## src/rtl/uart_pkg.sv

```systemverilog
// Shared definitions for the UART receive path: FSM state encoding,
// parity-mode selectors and the smallest usable baud divisor.
package uart_pkg;

    typedef enum logic [2:0] {
        ST_IDLE   = 3'd0,
        ST_START  = 3'd1,
        ST_DATA   = 3'd2,
        ST_PARITY = 3'd3,
        ST_STOP   = 3'd4
    } uart_state_e;

    localparam int PARITY_NONE = 0;
    localparam int PARITY_EVEN = 1;
    localparam int PARITY_ODD  = 2;

    // Below this the half-bit START delay collapses to nothing useful.
    localparam int MIN_DIV = 4;

endpackage

```

## src/rtl/uart_rx_sync.sv

```systemverilog
// Two-flop synchronizer for the asynchronous receive line; resets to the
// idle-high level so a line held low through reset is not seen for 2 cycles.
module uart_rx_sync (
    input  logic clk,
    input  logic rst_n,
    input  logic i_rx,
    output logic o_rx
);

    logic meta_q, meta_d;
    logic sync_q, sync_d;

    always_comb begin
        meta_d = i_rx;
        sync_d = meta_q;
    end

    always_ff @(posedge clk) begin
        if (!rst_n) begin
            meta_q <= 1'b1;
            sync_q <= 1'b1;
        end else begin
            meta_q <= meta_d;
            sync_q <= sync_d;
        end
    end

    assign o_rx = sync_q;

endmodule

```

## src/rtl/uart_rx_framer.sv

```systemverilog
// UART receiver: oversampling-free mid-bit sampler with configurable width,
// parity and stop bits, plus a one-word holding register with overrun flag.
module uart_rx_framer
    import uart_pkg::*;
#(
    parameter int DATA_W    = 8,
    parameter int PARITY    = 0,
    parameter int STOP_BITS = 1,
    parameter int DIV_W     = 16
) (
    input  logic              clk,
    input  logic              rst_n,
    input  logic              i_rx,
    input  logic              i_start_rx,
    input  logic [DIV_W-1:0]  i_div,
    input  logic              i_data_ready,
    input  logic              i_clr_ovr,
    output logic [DATA_W-1:0] o_data,
    output logic              o_data_valid,
    output logic              o_parity_err,
    output logic              o_frame_err,
    output logic              o_overrun,
    output logic              o_busy
);

    localparam int                BIT_W     = $clog2(DATA_W + 1);
    localparam logic [DIV_W-1:0]  MIN_DIV_V = DIV_W'(MIN_DIV);
    localparam logic [BIT_W-1:0]  LAST_DATA = BIT_W'(DATA_W - 1);
    localparam logic [BIT_W-1:0]  LAST_STOP = BIT_W'(STOP_BITS - 1);

    logic              rx_s;
    uart_state_e       state_q, state_d;
    logic [DIV_W-1:0]  cnt_q, cnt_d;
    logic [DIV_W-1:0]  div_q, div_d;
    logic [BIT_W-1:0]  bit_q, bit_d;
    logic [DATA_W-1:0] shift_q, shift_d;
    logic              par_err_q, par_err_d;
    logic              frm_err_q, frm_err_d;
    logic [DATA_W-1:0] data_q, data_d;
    logic              valid_q, valid_d;
    logic              perr_q, perr_d;
    logic              ferr_q, ferr_d;
    logic              ovr_q, ovr_d;
    logic              expire;
    logic              complete;
    logic              exp_par;
    logic [DIV_W-1:0]  div_clamped;

    uart_rx_sync u_sync (
        .clk   (clk),
        .rst_n (rst_n),
        .i_rx  (i_rx),
        .o_rx  (rx_s)
    );

    always_comb begin
        state_d     = state_q;
        cnt_d       = cnt_q;
        div_d       = div_q;
        bit_d       = bit_q;
        shift_d     = shift_q;
        par_err_d   = par_err_q;
        frm_err_d   = frm_err_q;
        complete    = 1'b0;
        expire      = (cnt_q <= DIV_W'(1));
        div_clamped = (i_div < MIN_DIV_V) ? MIN_DIV_V : i_div;
        exp_par     = (PARITY == PARITY_ODD) ? ~^shift_q : ^shift_q;

        if (state_q != ST_IDLE) begin
            cnt_d = cnt_q - DIV_W'(1);
        end

        case (state_q)
            ST_IDLE: begin
                // Divisor is latched here so i_div changes cannot disturb a frame.
                if (!rx_s && i_start_rx) begin
                    state_d   = ST_START;
                    div_d     = div_clamped;
                    cnt_d     = div_clamped >> 1;
                    bit_d     = '0;
                    par_err_d = 1'b0;
                    frm_err_d = 1'b0;
                end
            end
            ST_START: begin
                if (expire) begin
                    if (!rx_s) begin
                        state_d = ST_DATA;
                        cnt_d   = div_q;
                    end else begin
                        state_d = ST_IDLE;
                        cnt_d   = '0;
                    end
                end
            end
            ST_DATA: begin
                if (expire) begin
                    shift_d = {rx_s, shift_q[DATA_W-1:1]};
                    cnt_d   = div_q;
                    if (bit_q == LAST_DATA) begin
                        bit_d   = '0;
                        state_d = (PARITY != PARITY_NONE) ? ST_PARITY : ST_STOP;
                    end else begin
                        bit_d = bit_q + BIT_W'(1);
                    end
                end
            end
            ST_PARITY: begin
                if (expire) begin
                    par_err_d = (rx_s != exp_par);
                    state_d   = ST_STOP;
                    cnt_d     = div_q;
                end
            end
            ST_STOP: begin
                if (expire) begin
                    if (!rx_s) begin
                        frm_err_d = 1'b1;
                    end
                    if (bit_q == LAST_STOP) begin
                        state_d  = ST_IDLE;
                        complete = 1'b1;
                        cnt_d    = '0;
                        bit_d    = '0;
                    end else begin
                        bit_d = bit_q + BIT_W'(1);
                        cnt_d = div_q;
                    end
                end
            end
            default: begin
                state_d = ST_IDLE;
                cnt_d   = '0;
            end
        endcase
    end

    // Holding register: a completing word only lands if the slot is free or
    // being consumed this same cycle; otherwise it is dropped and flagged.
    always_comb begin
        data_d  = data_q;
        valid_d = valid_q;
        perr_d  = perr_q;
        ferr_d  = ferr_q;
        ovr_d   = ovr_q;

        if (valid_q && i_data_ready) begin
            valid_d = 1'b0;
        end
        if (i_clr_ovr) begin
            ovr_d = 1'b0;
        end
        if (complete) begin
            if (!valid_q || i_data_ready) begin
                data_d  = shift_q;
                perr_d  = par_err_q;
                ferr_d  = frm_err_d;
                valid_d = 1'b1;
            end else begin
                ovr_d = 1'b1;
            end
        end
    end

    always_ff @(posedge clk) begin
        if (!rst_n) begin
            state_q   <= ST_IDLE;
            cnt_q     <= '0;
            div_q     <= '0;
            bit_q     <= '0;
            shift_q   <= '0;
            par_err_q <= 1'b0;
            frm_err_q <= 1'b0;
            data_q    <= '0;
            valid_q   <= 1'b0;
            perr_q    <= 1'b0;
            ferr_q    <= 1'b0;
            ovr_q     <= 1'b0;
        end else begin
            state_q   <= state_d;
            cnt_q     <= cnt_d;
            div_q     <= div_d;
            bit_q     <= bit_d;
            shift_q   <= shift_d;
            par_err_q <= par_err_d;
            frm_err_q <= frm_err_d;
            data_q    <= data_d;
            valid_q   <= valid_d;
            perr_q    <= perr_d;
            ferr_q    <= ferr_d;
            ovr_q     <= ovr_d;
        end
    end

    assign o_data       = data_q;
    assign o_data_valid = valid_q;
    assign o_parity_err = perr_q;
    assign o_frame_err  = ferr_q;
    assign o_overrun    = ovr_q;
    assign o_busy       = (state_q != ST_IDLE);

endmodule
```

## config.mk

```make
export PLATFORM = ihp-sg13g2
export DESIGN_NAME = uart_rx_framer
export DESIGN_NICKNAME = d
export VERILOG_FILES = /design/src/rtl/uart_pkg.sv /design/src/rtl/uart_rx_sync.sv /design/src/rtl/uart_rx_framer.sv
export SDC_FILE = /design/constraint.sdc
export NUM_CORES = 1
export LEC_CHECK = 0
export ABC_AREA = 1
export CAP_MARGIN = 20
export CORE_UTILIZATION = 40
export CTS_CLUSTER_SIZE = 6
export DETAILED_ROUTE_END_ITERATION = 10
export DONT_BUFFER_PORTS = 1
export SYNTH_ARGS = -nofsm -noshare
export SYNTH_HDL_FRONTEND = slang
export SYNTH_SLANG_ARGS = --single-unit
```

## constraint.sdc

```tcl
create_clock -name clk -period 1.1 [get_ports clk]
set_input_delay 0.11 -clock clk [delete_from_list [all_inputs] [get_ports clk]]
set_output_delay 0.11 -clock clk [all_outputs]
set_load 0.005 [all_outputs]
```

==> results.md, run 1 <==
* First-pass GRT wire length at a little under 20 mm
* Nets at 658
* Synth Cell Area at approximately 0.0061 mm²
* Final wirelength at around 13 mm
* Setup TNS at -3.77 ns
* Hold Crit Start: i_div[2]
* Max-fanout violation count at 2
* Vias per cell at about 5.3
* Worst vdd ir at 17,000 µV
* Worst r2r src: state_q[0]
* Max-slew headroom at 0.791
* R2R setup slack at -0.14 ns
* Xor/xnor share of the synthesized area at 0.0288
* Post-synthesis compound-gate area fraction at 0.175
* Worst-case clock buffer depth at 2
* Simple-Gate Fraction of Synth Area at 0.202
* Critical path capture point type: flip-flop
* Overflow after GRT at 0
* Final Wtd Congestion at approximately 0.46
* Die width at around 160 µm
* Number of global-route vias before repair at around 3,300
* Starting Density at 0.409
* Hold path cells at 2
* RSZ-0062 raised after global routing: yes
* Final ANT Viol Nets at 0
* Max-cap check violation count at 0
* Post-place setup slack at -0.184 ns
* Pre-antenna DRT Iters at 4
* Dpl hpwl at 8.46 mm
* Final Hold Violating Endpoints at 0
* Outcome: finished, violations left
* Root Buffer: buf_4
* Fin crit share at 1.13
* Worst r2r path cells at 9
* Setup Skew at approximately 0.01 ns
* Hold path endpoint: div_q[2]
* N_diodes at 0
* Tap Cells at 0
* Syn-to-layout area delta at 48.5%
* I/O pin count at 35
* Die area at around 0.025 mm²
* Register bit total from synthesis at 63
* Largest net degree at the start of global routing at 29
* Clk slew on worst S/H paths at 0.03 ns
* Max-slew violations at 0
* Crit start category: flip-flop
* Synth Warn # at 1
* Seq/Total Area, Yosys at 0.509
* PD cells at about 1000 mW/mm²
* Initial antenna violation count at 0
* Final setup violating endpoints at 57
* DR WL/cell at between 20 and 25 µm
* Worst-skew pair later-pin latency at between 0.3 and 0.4 ns
* Fill cells at 746
* GRT Util Overall at 0.0684
* Share of post-route cells with drive strength above 1 at 0.298
* TritonCTS Buffers at 17
* Clock Sinks at 63
* Max Freq at roughly 810 MHz
* Mean Syn Cell Area at 14.7 µm²
* Arrival time worst endpoint at roughly 1.4 ns
* Synth cell types at 30
* Multiplexer area fraction after synthesis at 0
* Number of port buffers at 0
* Leakage at 0.433 µW
* Crit path kind: reg -> reg
* Iter 0 DRT Violations at roughly 180
* H-tree levels at 4
* Final Critical Period at 1.24 ns
* Crit Reg-Reg Endpoint: cnt_q[1]
* Routed vias at ~3,400
* Worst slew pin tran at 0.525 ns
* Post-synth top flop: dfrbpq_1
* Failing checks: fanout limit, setup timing
* CTS tree: done
* Slack of the critical path at -0.140 ns
* Hold Worst Slack at approximately 0.042 ns
* # rows at 32
* Die Span Y at roughly 160 µm
* Mapped Cells at roughly 410
* Remaining DRCs at 0
* Core area at 0.0148 mm²
* CP max FO at 7
* Worst hold path type: in -> reg
* Main combinational cell family by area after synthesis: simple AND/OR/NAND/NOR gates
* Required time worst endpoint at ~1.3 ns
## layout make-up
type	instances	area, µm²	share of cell area
sequential	63	3100	0.344
multi-input combinational	273	2840	0.315
timing repair buffer	157	1830	0.204
tie	63	457	0.0508
clock buffer	17	392	0.0436
inverter	61	374	0.0415
clock inverter	1	5.44	0.000605
## cell usage in the layout, fill, tap and decap left out, drive strengths merged
cell | Yosys | routed
nand2b | 14 | 14
inv | 61 | 62
and2 | 2 | 2
nand2 | 55 | 55
nand4 | 4 | 4
and3 | 1 | 1
a21oi | 74 | 74
nor2b | 4 | 4
nand3b | 1 | 1
o21ai | 37 | 37
dlygate4sd3 | 0 | 21
dfrbpq | 63 | 63
xor2 | 2 | 2
a22oi | 3 | 3
a21o | 1 | 1
nor2 | 49 | 49
nand3 | 11 | 11
tiehi | 1 | 63
xnor2 | 10 | 10
nor3 | 5 | 5
buf | 15 | 153
## critical path, cell delays in order, from the launching register on
cell	delay (ns)
dfrbpq_2	0.20
nor2_2	0.10
nand2_2	0.12
buf_2	0.11
nor2_2	0.09
buf_2	0.11
buf_8	0.08
o21ai_1	0.10
and2_1	0.12
a21oi_1	0.09
## report_power, final
group	internal [µW]	switching, µW	total [µW]
Combinational	1970	1960	3930
Sequential	3620	162	3780
Clock	1100	633	1730
Total	6690	2760	9440
## sequential cells by signal, indices dropped and copies added (netlist names)
register / flops
div_q: 16
o_overrun: 1
state_q: 3
u_sync.o_rx: 1
par_err_q: 1
cnt_q: 16
frm_err_q: 1
o_data_valid: 1
shift_q: 8
o_data: 8
o_parity_err: 1
u_sync.meta_q: 1
o_frame_err: 1
bit_q: 4
## per-stage QoR
stage	utilization	area, µm²	std cells	total power [µW]
final	0.608	9000	635	9440
after global routing	0.608	9000	635	9980
after CTS	0.557	8250	611	9020
after detailed placement	0.484	7160	559	6450
after global placement	0.484	7160	559	6390
after floorplan	-	6510	475	5520
## cells in the mapped netlist, types with 2 or more instances
| library cell | number | share of area |
|---|---|---|
| a21oi_1 | 72 | 0.11 |
| a21oi_2 | 2 | 0.0048 |
| a22oi_1 | 3 | 0.0054 |
| and2_1 | 2 | 0.0030 |
| buf_1 | 7 | 0.0084 |
| buf_2 | 4 | 0.0060 |
| buf_4 | 3 | 0.0072 |
| dfrbpq_1 | 63 | 0.51 |
| inv_1 | 53 | 0.048 |
| inv_2 | 7 | 0.0084 |
| nand2_1 | 50 | 0.060 |
| nand2_2 | 5 | 0.0090 |
| nand2b_1 | 14 | 0.021 |
| nand3_1 | 11 | 0.016 |
| nand4_1 | 4 | 0.0072 |
| nor2_1 | 37 | 0.044 |
| nor2_2 | 12 | 0.022 |
| nor2b_1 | 3 | 0.0045 |
| nor3_1 | 4 | 0.0060 |
| o21ai_1 | 37 | 0.055 |
| xnor2_1 | 10 | 0.024 |
| xor2_1 | 2 | 0.0048 |
## cells by family after synthesis
| kind of cell | count (synthesis) |
|---|---|
| and+or+nand+nor | 146 |
| buffers and inverters | 76 |
| xor gates and xnor gates | 12 |
| other | 1 |
| AOI/OAI and AO/OA | 115 |
| DFF | 63 |
## worst max path at each step
stage / startpoint / end / slack, ns / cells after the start
finish: state_q[0] / cnt_q[1] / -0.14 / 9
global route: state_q[0] / cnt_q[1] / -0.23 / 9
CTS: cnt_q[7] / o_data[2] / -0.11 / 11
detailed placement: bit_q[0] / o_data[5] / -0.18 / 10
global placement: bit_q[0] / o_data[5] / -0.18 / 10
floorplan: cnt_q[2] / cnt_q[14] / 0.03 / 10
## per-layer routing
metal	up-vias	GRT usage	wire, µm
Metal1	1764	-	-
Metal2	1482	0.179	7360
Metal3	122	0.103	4940
Metal4	0	0	800
Metal5	-	0	0
## timing repair
action / 4_1_cts / 5_1_grt
pin swaps: 29 / 50
cloned: 0 / 0
endpoints found under the setup margin: 51 / 56
hold endpoints to repair: 49 / 26
setup buffers: 15 / 26
resized for setup: 50 / 104
hold buffers: 19 / 2
Power figures use the tool's default switching activity.
==> inputs of run 2 (changes only) <==
- MAX_ROUTING_LAYER: unset -> Metal4
==> results.md, run 2 (synthesis gave the netlist of run 1 again) <==
* DR WL/cell at 20.6 µm (about the same)
* Tot Pwr at 9460 µW (was 9440 µW)
* Worst-path cell chain: nor2_2 > nand2_2 > buf_2 > nor2_2 > buf_2 > buf_8 > o21ai_1 > and2_1 > a21oi_1 (unchanged)
* First-pass GRT wire length at 19.4 mm (was 19.3 mm)
* Top delay family on crit path: simple AND/OR/NAND/NOR gates (unchanged)
* N_diodes at 0 (unchanged)
* Crit path kind: reg -> reg (unchanged)
* Final Cell Area at 0.00900 mm² (unchanged)
* Area of the multi-input gates at 0.00284 mm² (unchanged)
* Setup TNS at -4.03 ns (was -3.77 ns)
* Post-place setup slack at -0.184 ns (unchanged)
* Remaining DRCs at 0 (unchanged)
* Largest net degree at the start of global routing at 29 (unchanged)
* Max Freq at 796 MHz (was 807 MHz)
* Failing checks: fanout limit, setup timing (unchanged)
* Top Registers: cnt_q x16, div_q x16 (unchanged)
* Arrival time worst endpoint at 1.46 ns (was 1.44 ns)
* Worst hold path type: in -> reg (unchanged)
* Area after DPL at 0.00716 mm² (unchanged)
* Initial antenna violation count at 0 (unchanged)
* Syn-to-layout area delta at 48.5% (unchanged)
* Final Critical Period at 1.26 ns (was 1.24 ns)
* Worst vdd ir at 17,200 µV (was 17,000 µV)
* Commonest cells after routing, fill and taps aside: buf_1, tiehi, dfrbpq_1 (unchanged)
* Routed Metal3 length at 4.94 mm (about the same)
* Slack of the critical path at -0.156 ns (was -0.140 ns)
* CP max FO at 7 (unchanged)
* Worst slew pin tran at 0.533 ns (was 0.525 ns)
* Final Hold Violating Endpoints at 0 (unchanged)
* Most common cell after layout, fill and taps aside: buf_1 (unchanged)
* Max-fanout violation count at 2 (unchanged)
* Clk slew on worst S/H paths at 0.03 ns (about the same)
* Starting Density at 0.409 (unchanged)
* Iter 0 DRT Violations at 172 (was 178)
* Max layer used: Metal4 (unchanged)
* Final Wtd Congestion at 0.569 (was 0.463)
* Switching power total at 2770 µW (was 2760 µW)
* Outcome: finished, violations left (unchanged)
* Number of port buffers at 0 (unchanged)
* WP buf/inv at 3 (unchanged)
* Pre-antenna DRT Iters at 4 (unchanged)
* Vias per cell at 5.33 (was 5.30)
* Worst-case clock buffer depth at 2 (unchanged)
* Core area at 0.0148 mm² (unchanged)
* Share of post-route cells with drive strength above 1 at 0.298 (unchanged)
* Routed vias at 3,383 (was 3,368)
* TritonCTS Buffers at 17 (unchanged)
* Leakage at 0.433 µW (unchanged)
* Dpl hpwl at 8.46 mm (unchanged)
* Combinational fraction of design power at 0.416 (about the same)
* WL Metal2 at 7.35 mm (was 7.36 mm)
* # rows at 32 (unchanged)
* P_int at 6690 µW (about the same)
* Final setup violating endpoints at 57 (unchanged)
* Final Util at 0.608 (unchanged)
* Reg power frac at 0.400 (was 0.401)
* Tap Cells at 0 (unchanged)
* Slowest stage cell, crit path: dfrbpq_2 (unchanged)
* Max incr delay on CP at 0.20 ns (about the same)
* Max-cap check violation count at 0 (unchanged)
* Max-slew violations at 0 (unchanged)
* Fill cells at 746 (unchanged)
* Fin crit share at 1.14 (was 1.13)
* Clk pwr share at 0.184 (was 0.183)
* Final wirelength at 13.1 mm (about the same)
* Root Buffer: buf_4 (unchanged)
* I/O pin count at 35 (unchanged)
* Overflow after GRT at 0 (unchanged)
* RSZ-0062 raised after global routing: yes (unchanged)
* Critical path capture point type: flip-flop (unchanged)
* Number of global-route vias before repair at 3,347 (was 3,313)
* GRT Util Overall at 0.0949 (was 0.0684)
* Required time worst endpoint at 1.31 ns (was 1.30 ns)
* Final ANT Viol Nets at 0 (unchanged)
* Metal4 wire length at 776 µm (was 800 µm)
* PD cells at 1050 mW/mm² (about the same)
* Switch share at 0.293 (was 0.292)
* Die width at 158 µm (unchanged)
* Die area at 0.0250 mm² (unchanged)
* Clock Sinks at 63 (unchanged)
* CTS tree: done (unchanged)
* Crit start category: flip-flop (unchanged)
* Max-slew headroom at 0.788 (was 0.791)
* Register Area at 0.00310 mm² (unchanged)
* Nets at 658 (unchanged)
* Worst-skew pair later-pin latency at 0.34 ns (was 0.33 ns)
* Die Span Y at 158 µm (unchanged)
* Setup Skew at 0.0104 ns (was 0.00979 ns)
* H-tree levels at 4 (unchanged)
-- run 2: cell counts in the layout (fill, tap and decap cells not counted) --
No cell type changed its count.
-- run 2: area by class of cell --
class                           count  area share
Clock buffer                       17      0.0436
Clock inverter                      1    0.000605
Multi-Input combinational cell    273       0.315
Inverter                           61      0.0415
Tie cell                           63      0.0508
Timing Repair Buffer              157       0.204
Sequential cell                    63       0.344
-- run 2: worst paths after layout --
path	from	end	slack [ns]	depth (start not counted)
setup / recovery	state_q[0]	cnt_q[1]	-0.16	9
hold / removal	i_div[2]	div_q[2]	0.04	2
setup reg to reg	state_q[0]	cnt_q[1]	-0.16	9
hold reg to reg	o_frame_err	o_frame_err	0.30	2
-- run 2: per-stage QoR --
stage,instances,hold WS (ns)
4_1_cts,611,-0.136
5_1_grt,635,0.0371
2_1_floorplan,475,0.207
3_5_place_dp,559,0.205
3_3_place_gp,559,0.203
6_report,635,0.0419
-- run 2: routing by layer --
layer | global-route usage | vias up
Metal1 | - | 1766
Metal2 | 0.179 | 1494
Metal3 | 0.103 | 123
Metal4 | 0 | 0
Metal5 | - | -
-- run 2: what timing repair did --
item / in CTS / in global routing
pin swaps: 29 / 50
hold buffers: 19 / 2
resized for setup: 50 / 104
setup buffers: 15 / 26
endpoints found under the setup margin: 51 / 56
gates cloned: 0 / 0
endpoints found under the hold margin: 49 / 26
-- run 2: power groups by stage --
stage | logic (µW) | registers, µW | clock network [µW]
global placement | 2600 | 3790 | 0
floorplan | 1740 | 3780 | 0
detailed placement | 2650 | 3800 | 0
global route | 4280 | 3820 | 1890
CTS | 3470 | 3770 | 1780
finish | 3940 | 3780 | 1740
==> inputs of run 3 (changes only) <==
- SETUP_SLACK_MARGIN: unset -> 0.3
==> results.md, run 3 (synthesis gave the netlist of run 1 again) <==
* Final wirelength at 12.8 mm (was 13.1 mm)
* Crit path kind: reg -> reg (unchanged)
* Root Buffer: buf_4 (unchanged)
* Remaining DRCs at 0 (unchanged)
* Worst r2r path cells at 12 (was 9)
* Pre-antenna DRT Iters at 4 (unchanged)
* Final Util at 0.605 (was 0.608)
* Final setup violating endpoints at 45 (was 57)
* Final Hold Violating Endpoints at 25 (was 0)
* Fill cells at 758 (was 746)
* Worst-case clock buffer depth at 2 (unchanged)
* Clk slew on worst S/H paths at 0.04 ns (was 0.03 ns)
* Critical path capture point type: flip-flop (unchanged)
* Max-cap check violation count at 0 (unchanged)
* Die area at 0.0250 mm² (unchanged)
* CTS tree: done (unchanged)
* Dpl hpwl at 8.67 mm (was 8.46 mm)
* Arrival time worst endpoint at 1.45 ns (was 1.46 ns)
* Max incr delay on CP at 0.19 ns (was 0.20 ns)
* N_diodes at 0 (unchanged)
* Syn-to-layout area delta at 47.8% (was 48.5%)
* Final ANT Viol Nets at 0 (unchanged)
* Setup Skew at 0.00532 ns (was 0.0104 ns)
* Hold Worst Slack at -0.133 ns (was 0.0419 ns)
* GRT Util Overall at 0.100 (was 0.0949)
* Final Critical Period at 1.25 ns (was 1.26 ns)
* First-pass GRT wire length at 20.3 mm (was 19.4 mm)
* Failing checks: hold timing, fanout limit, setup timing (was fanout limit, setup timing)
* Nets at 647 (was 658)
* Outcome: finished, violations left (unchanged)
* I/O pin count at 35 (unchanged)
* Die width at 158 µm (unchanged)
* Slowest stage cell, crit path: dfrbpq_2 (unchanged)
* Slack of the critical path at -0.151 ns (was -0.156 ns)
* Die Span Y at 158 µm (unchanged)
* Routed vias at 3,285 (was 3,383)
* Top Registers: cnt_q x16, div_q x16 (unchanged)
* Crit start category: flip-flop (unchanged)
* Hold path cells at 2 (unchanged)
* Commonest cells after routing, fill and taps aside: buf_1, tiehi, dfrbpq_1 (unchanged)
* Worst hold path type: in -> reg (unchanged)
* Post-place setup slack at -0.106 ns (was -0.184 ns)
* PD cells at 1060 mW/mm² (was 1050 mW/mm²)
* Clock Sinks at 63 (unchanged)
* Worst-path cell chain: nor2_2 > nand2_2 > nor2_2 > nand2_2 > nor2b_2 > inv_4 > buf_8 > nor2_2 > buf_8 > buf_8 > a22oi_1 > a21oi_1 (was nor2_2 > nand2_2 > buf_2 > nor2_2 > buf_2 > buf_8 > o21ai_1 > and2_1 > a21oi_1)
* Hold bufs inserted after CTS at 18 (was 19)
* Worst vdd ir at 17,200 µV (about the same)
* Required time worst endpoint at 1.30 ns (was 1.31 ns)
* CP max FO at 5 (was 7)
* Fin crit share at 1.14 (about the same)
* TritonCTS Buffers at 17 (unchanged)
* DR WL/cell at 20.1 µm (was 20.6 µm)
* Leakage at 0.433 µW (about the same)
* RSZ-0062 raised after global routing: yes (unchanged)
* Number of global-route vias before repair at 3,378 (was 3,347)
* H-tree levels at 4 (unchanged)
* Core area at 0.0148 mm² (unchanged)
* Vias per cell at 5.16 (was 5.33)
* Number of port buffers at 0 (unchanged)
* Starting Density at 0.409 (unchanged)
* Max Freq at 799 MHz (was 796 MHz)
* Share of post-route cells with drive strength above 1 at 0.281 (was 0.298)
* Max-fanout violation count at 1 (was 2)
* Tap Cells at 0 (unchanged)
* Worst slew pin tran at 0.218 ns (was 0.533 ns)
* # rows at 32 (unchanged)
* Initial antenna violation count at 0 (unchanged)
* Largest net degree at the start of global routing at 29 (unchanged)
* Max-slew violations at 0 (unchanged)
* Area after DPL at 0.00721 mm² (was 0.00716 mm²)
* Worst-skew pair later-pin latency at 0.34 ns (about the same)
* Overflow after GRT at 0 (unchanged)
* Max-slew headroom at 0.913 (was 0.788)
* Iter 0 DRT Violations at 211 (was 172)
* Setup TNS at -4.65 ns (was -4.03 ns)
* Final Cell Area at 0.00895 mm² (was 0.00900 mm²)
* Most common cell after layout, fill and taps aside: buf_1 (unchanged)
* Final Wtd Congestion at 0.599 (was 0.569)
-- run 3: repair_timing --
item                                    CTS  global route
endpoints found under the setup margin   62            62
pin swaps                                29            33
setup buffers                            25            12
resized for setup                        61            51
hold endpoints to repair                 51            25
-- run 3: area by class of cell --
| class | instances | area [µm²] | share of cell area |
|---|---|---|---|
| sequential | 63 | 3100 | 0.346 |
| multi-input combinational | 273 | 2830 | 0.316 |
| timing repair buffer | 146 | 1710 | 0.191 |
| clock buffer | 30 | 486 | 0.0543 |
| tie | 63 | 457 | 0.0511 |
| inverter | 61 | 367 | 0.0409 |
| clock inverter | 1 | 5.44 | 0.000608 |
-- run 3: final timing paths --
kind / startpoint / end / slack [ns]
worst max-delay path: cnt_q[7] / cnt_q[2] / -0.15
worst min-delay path: rst_n / shift_q[6] / -0.13
worst max register to register: cnt_q[7] / cnt_q[2] / -0.15
worst min register to register: o_data[4] / o_data[4] / 0.30
-- run 3: critical path: cells and delay by family (launching register included) --
family / cells / cell delay, ns
buffers and inverters: 4 / 0.30
DFF: 1 / 0.19
and+or+nand+nor: 6 / 0.47
AOI/OAI and AO/OA: 2 / 0.16
-- run 3: layer usage --
layer   up-vias  wire length (µm)  global-route usage
Metal2     1439              7180               0.187
Metal1     1767                 -                   -
Metal3       79              5010               0.109
Metal4        0               640             0.00257
Metal5        -                 0                   -
-- run 3: where the power goes --
part | switching, µW | internal, µW
clock | 684 | 1230
sequential | 158 | 3630
combinational | 1910 | 1890
-- run 3: stage by stage --
step,total power (µW),cells
final,9510,637
after global routing,10000,637
after CTS,8990,625
after detailed placement,6450,551
after global placement,6420,551
after floorplan,5610,475
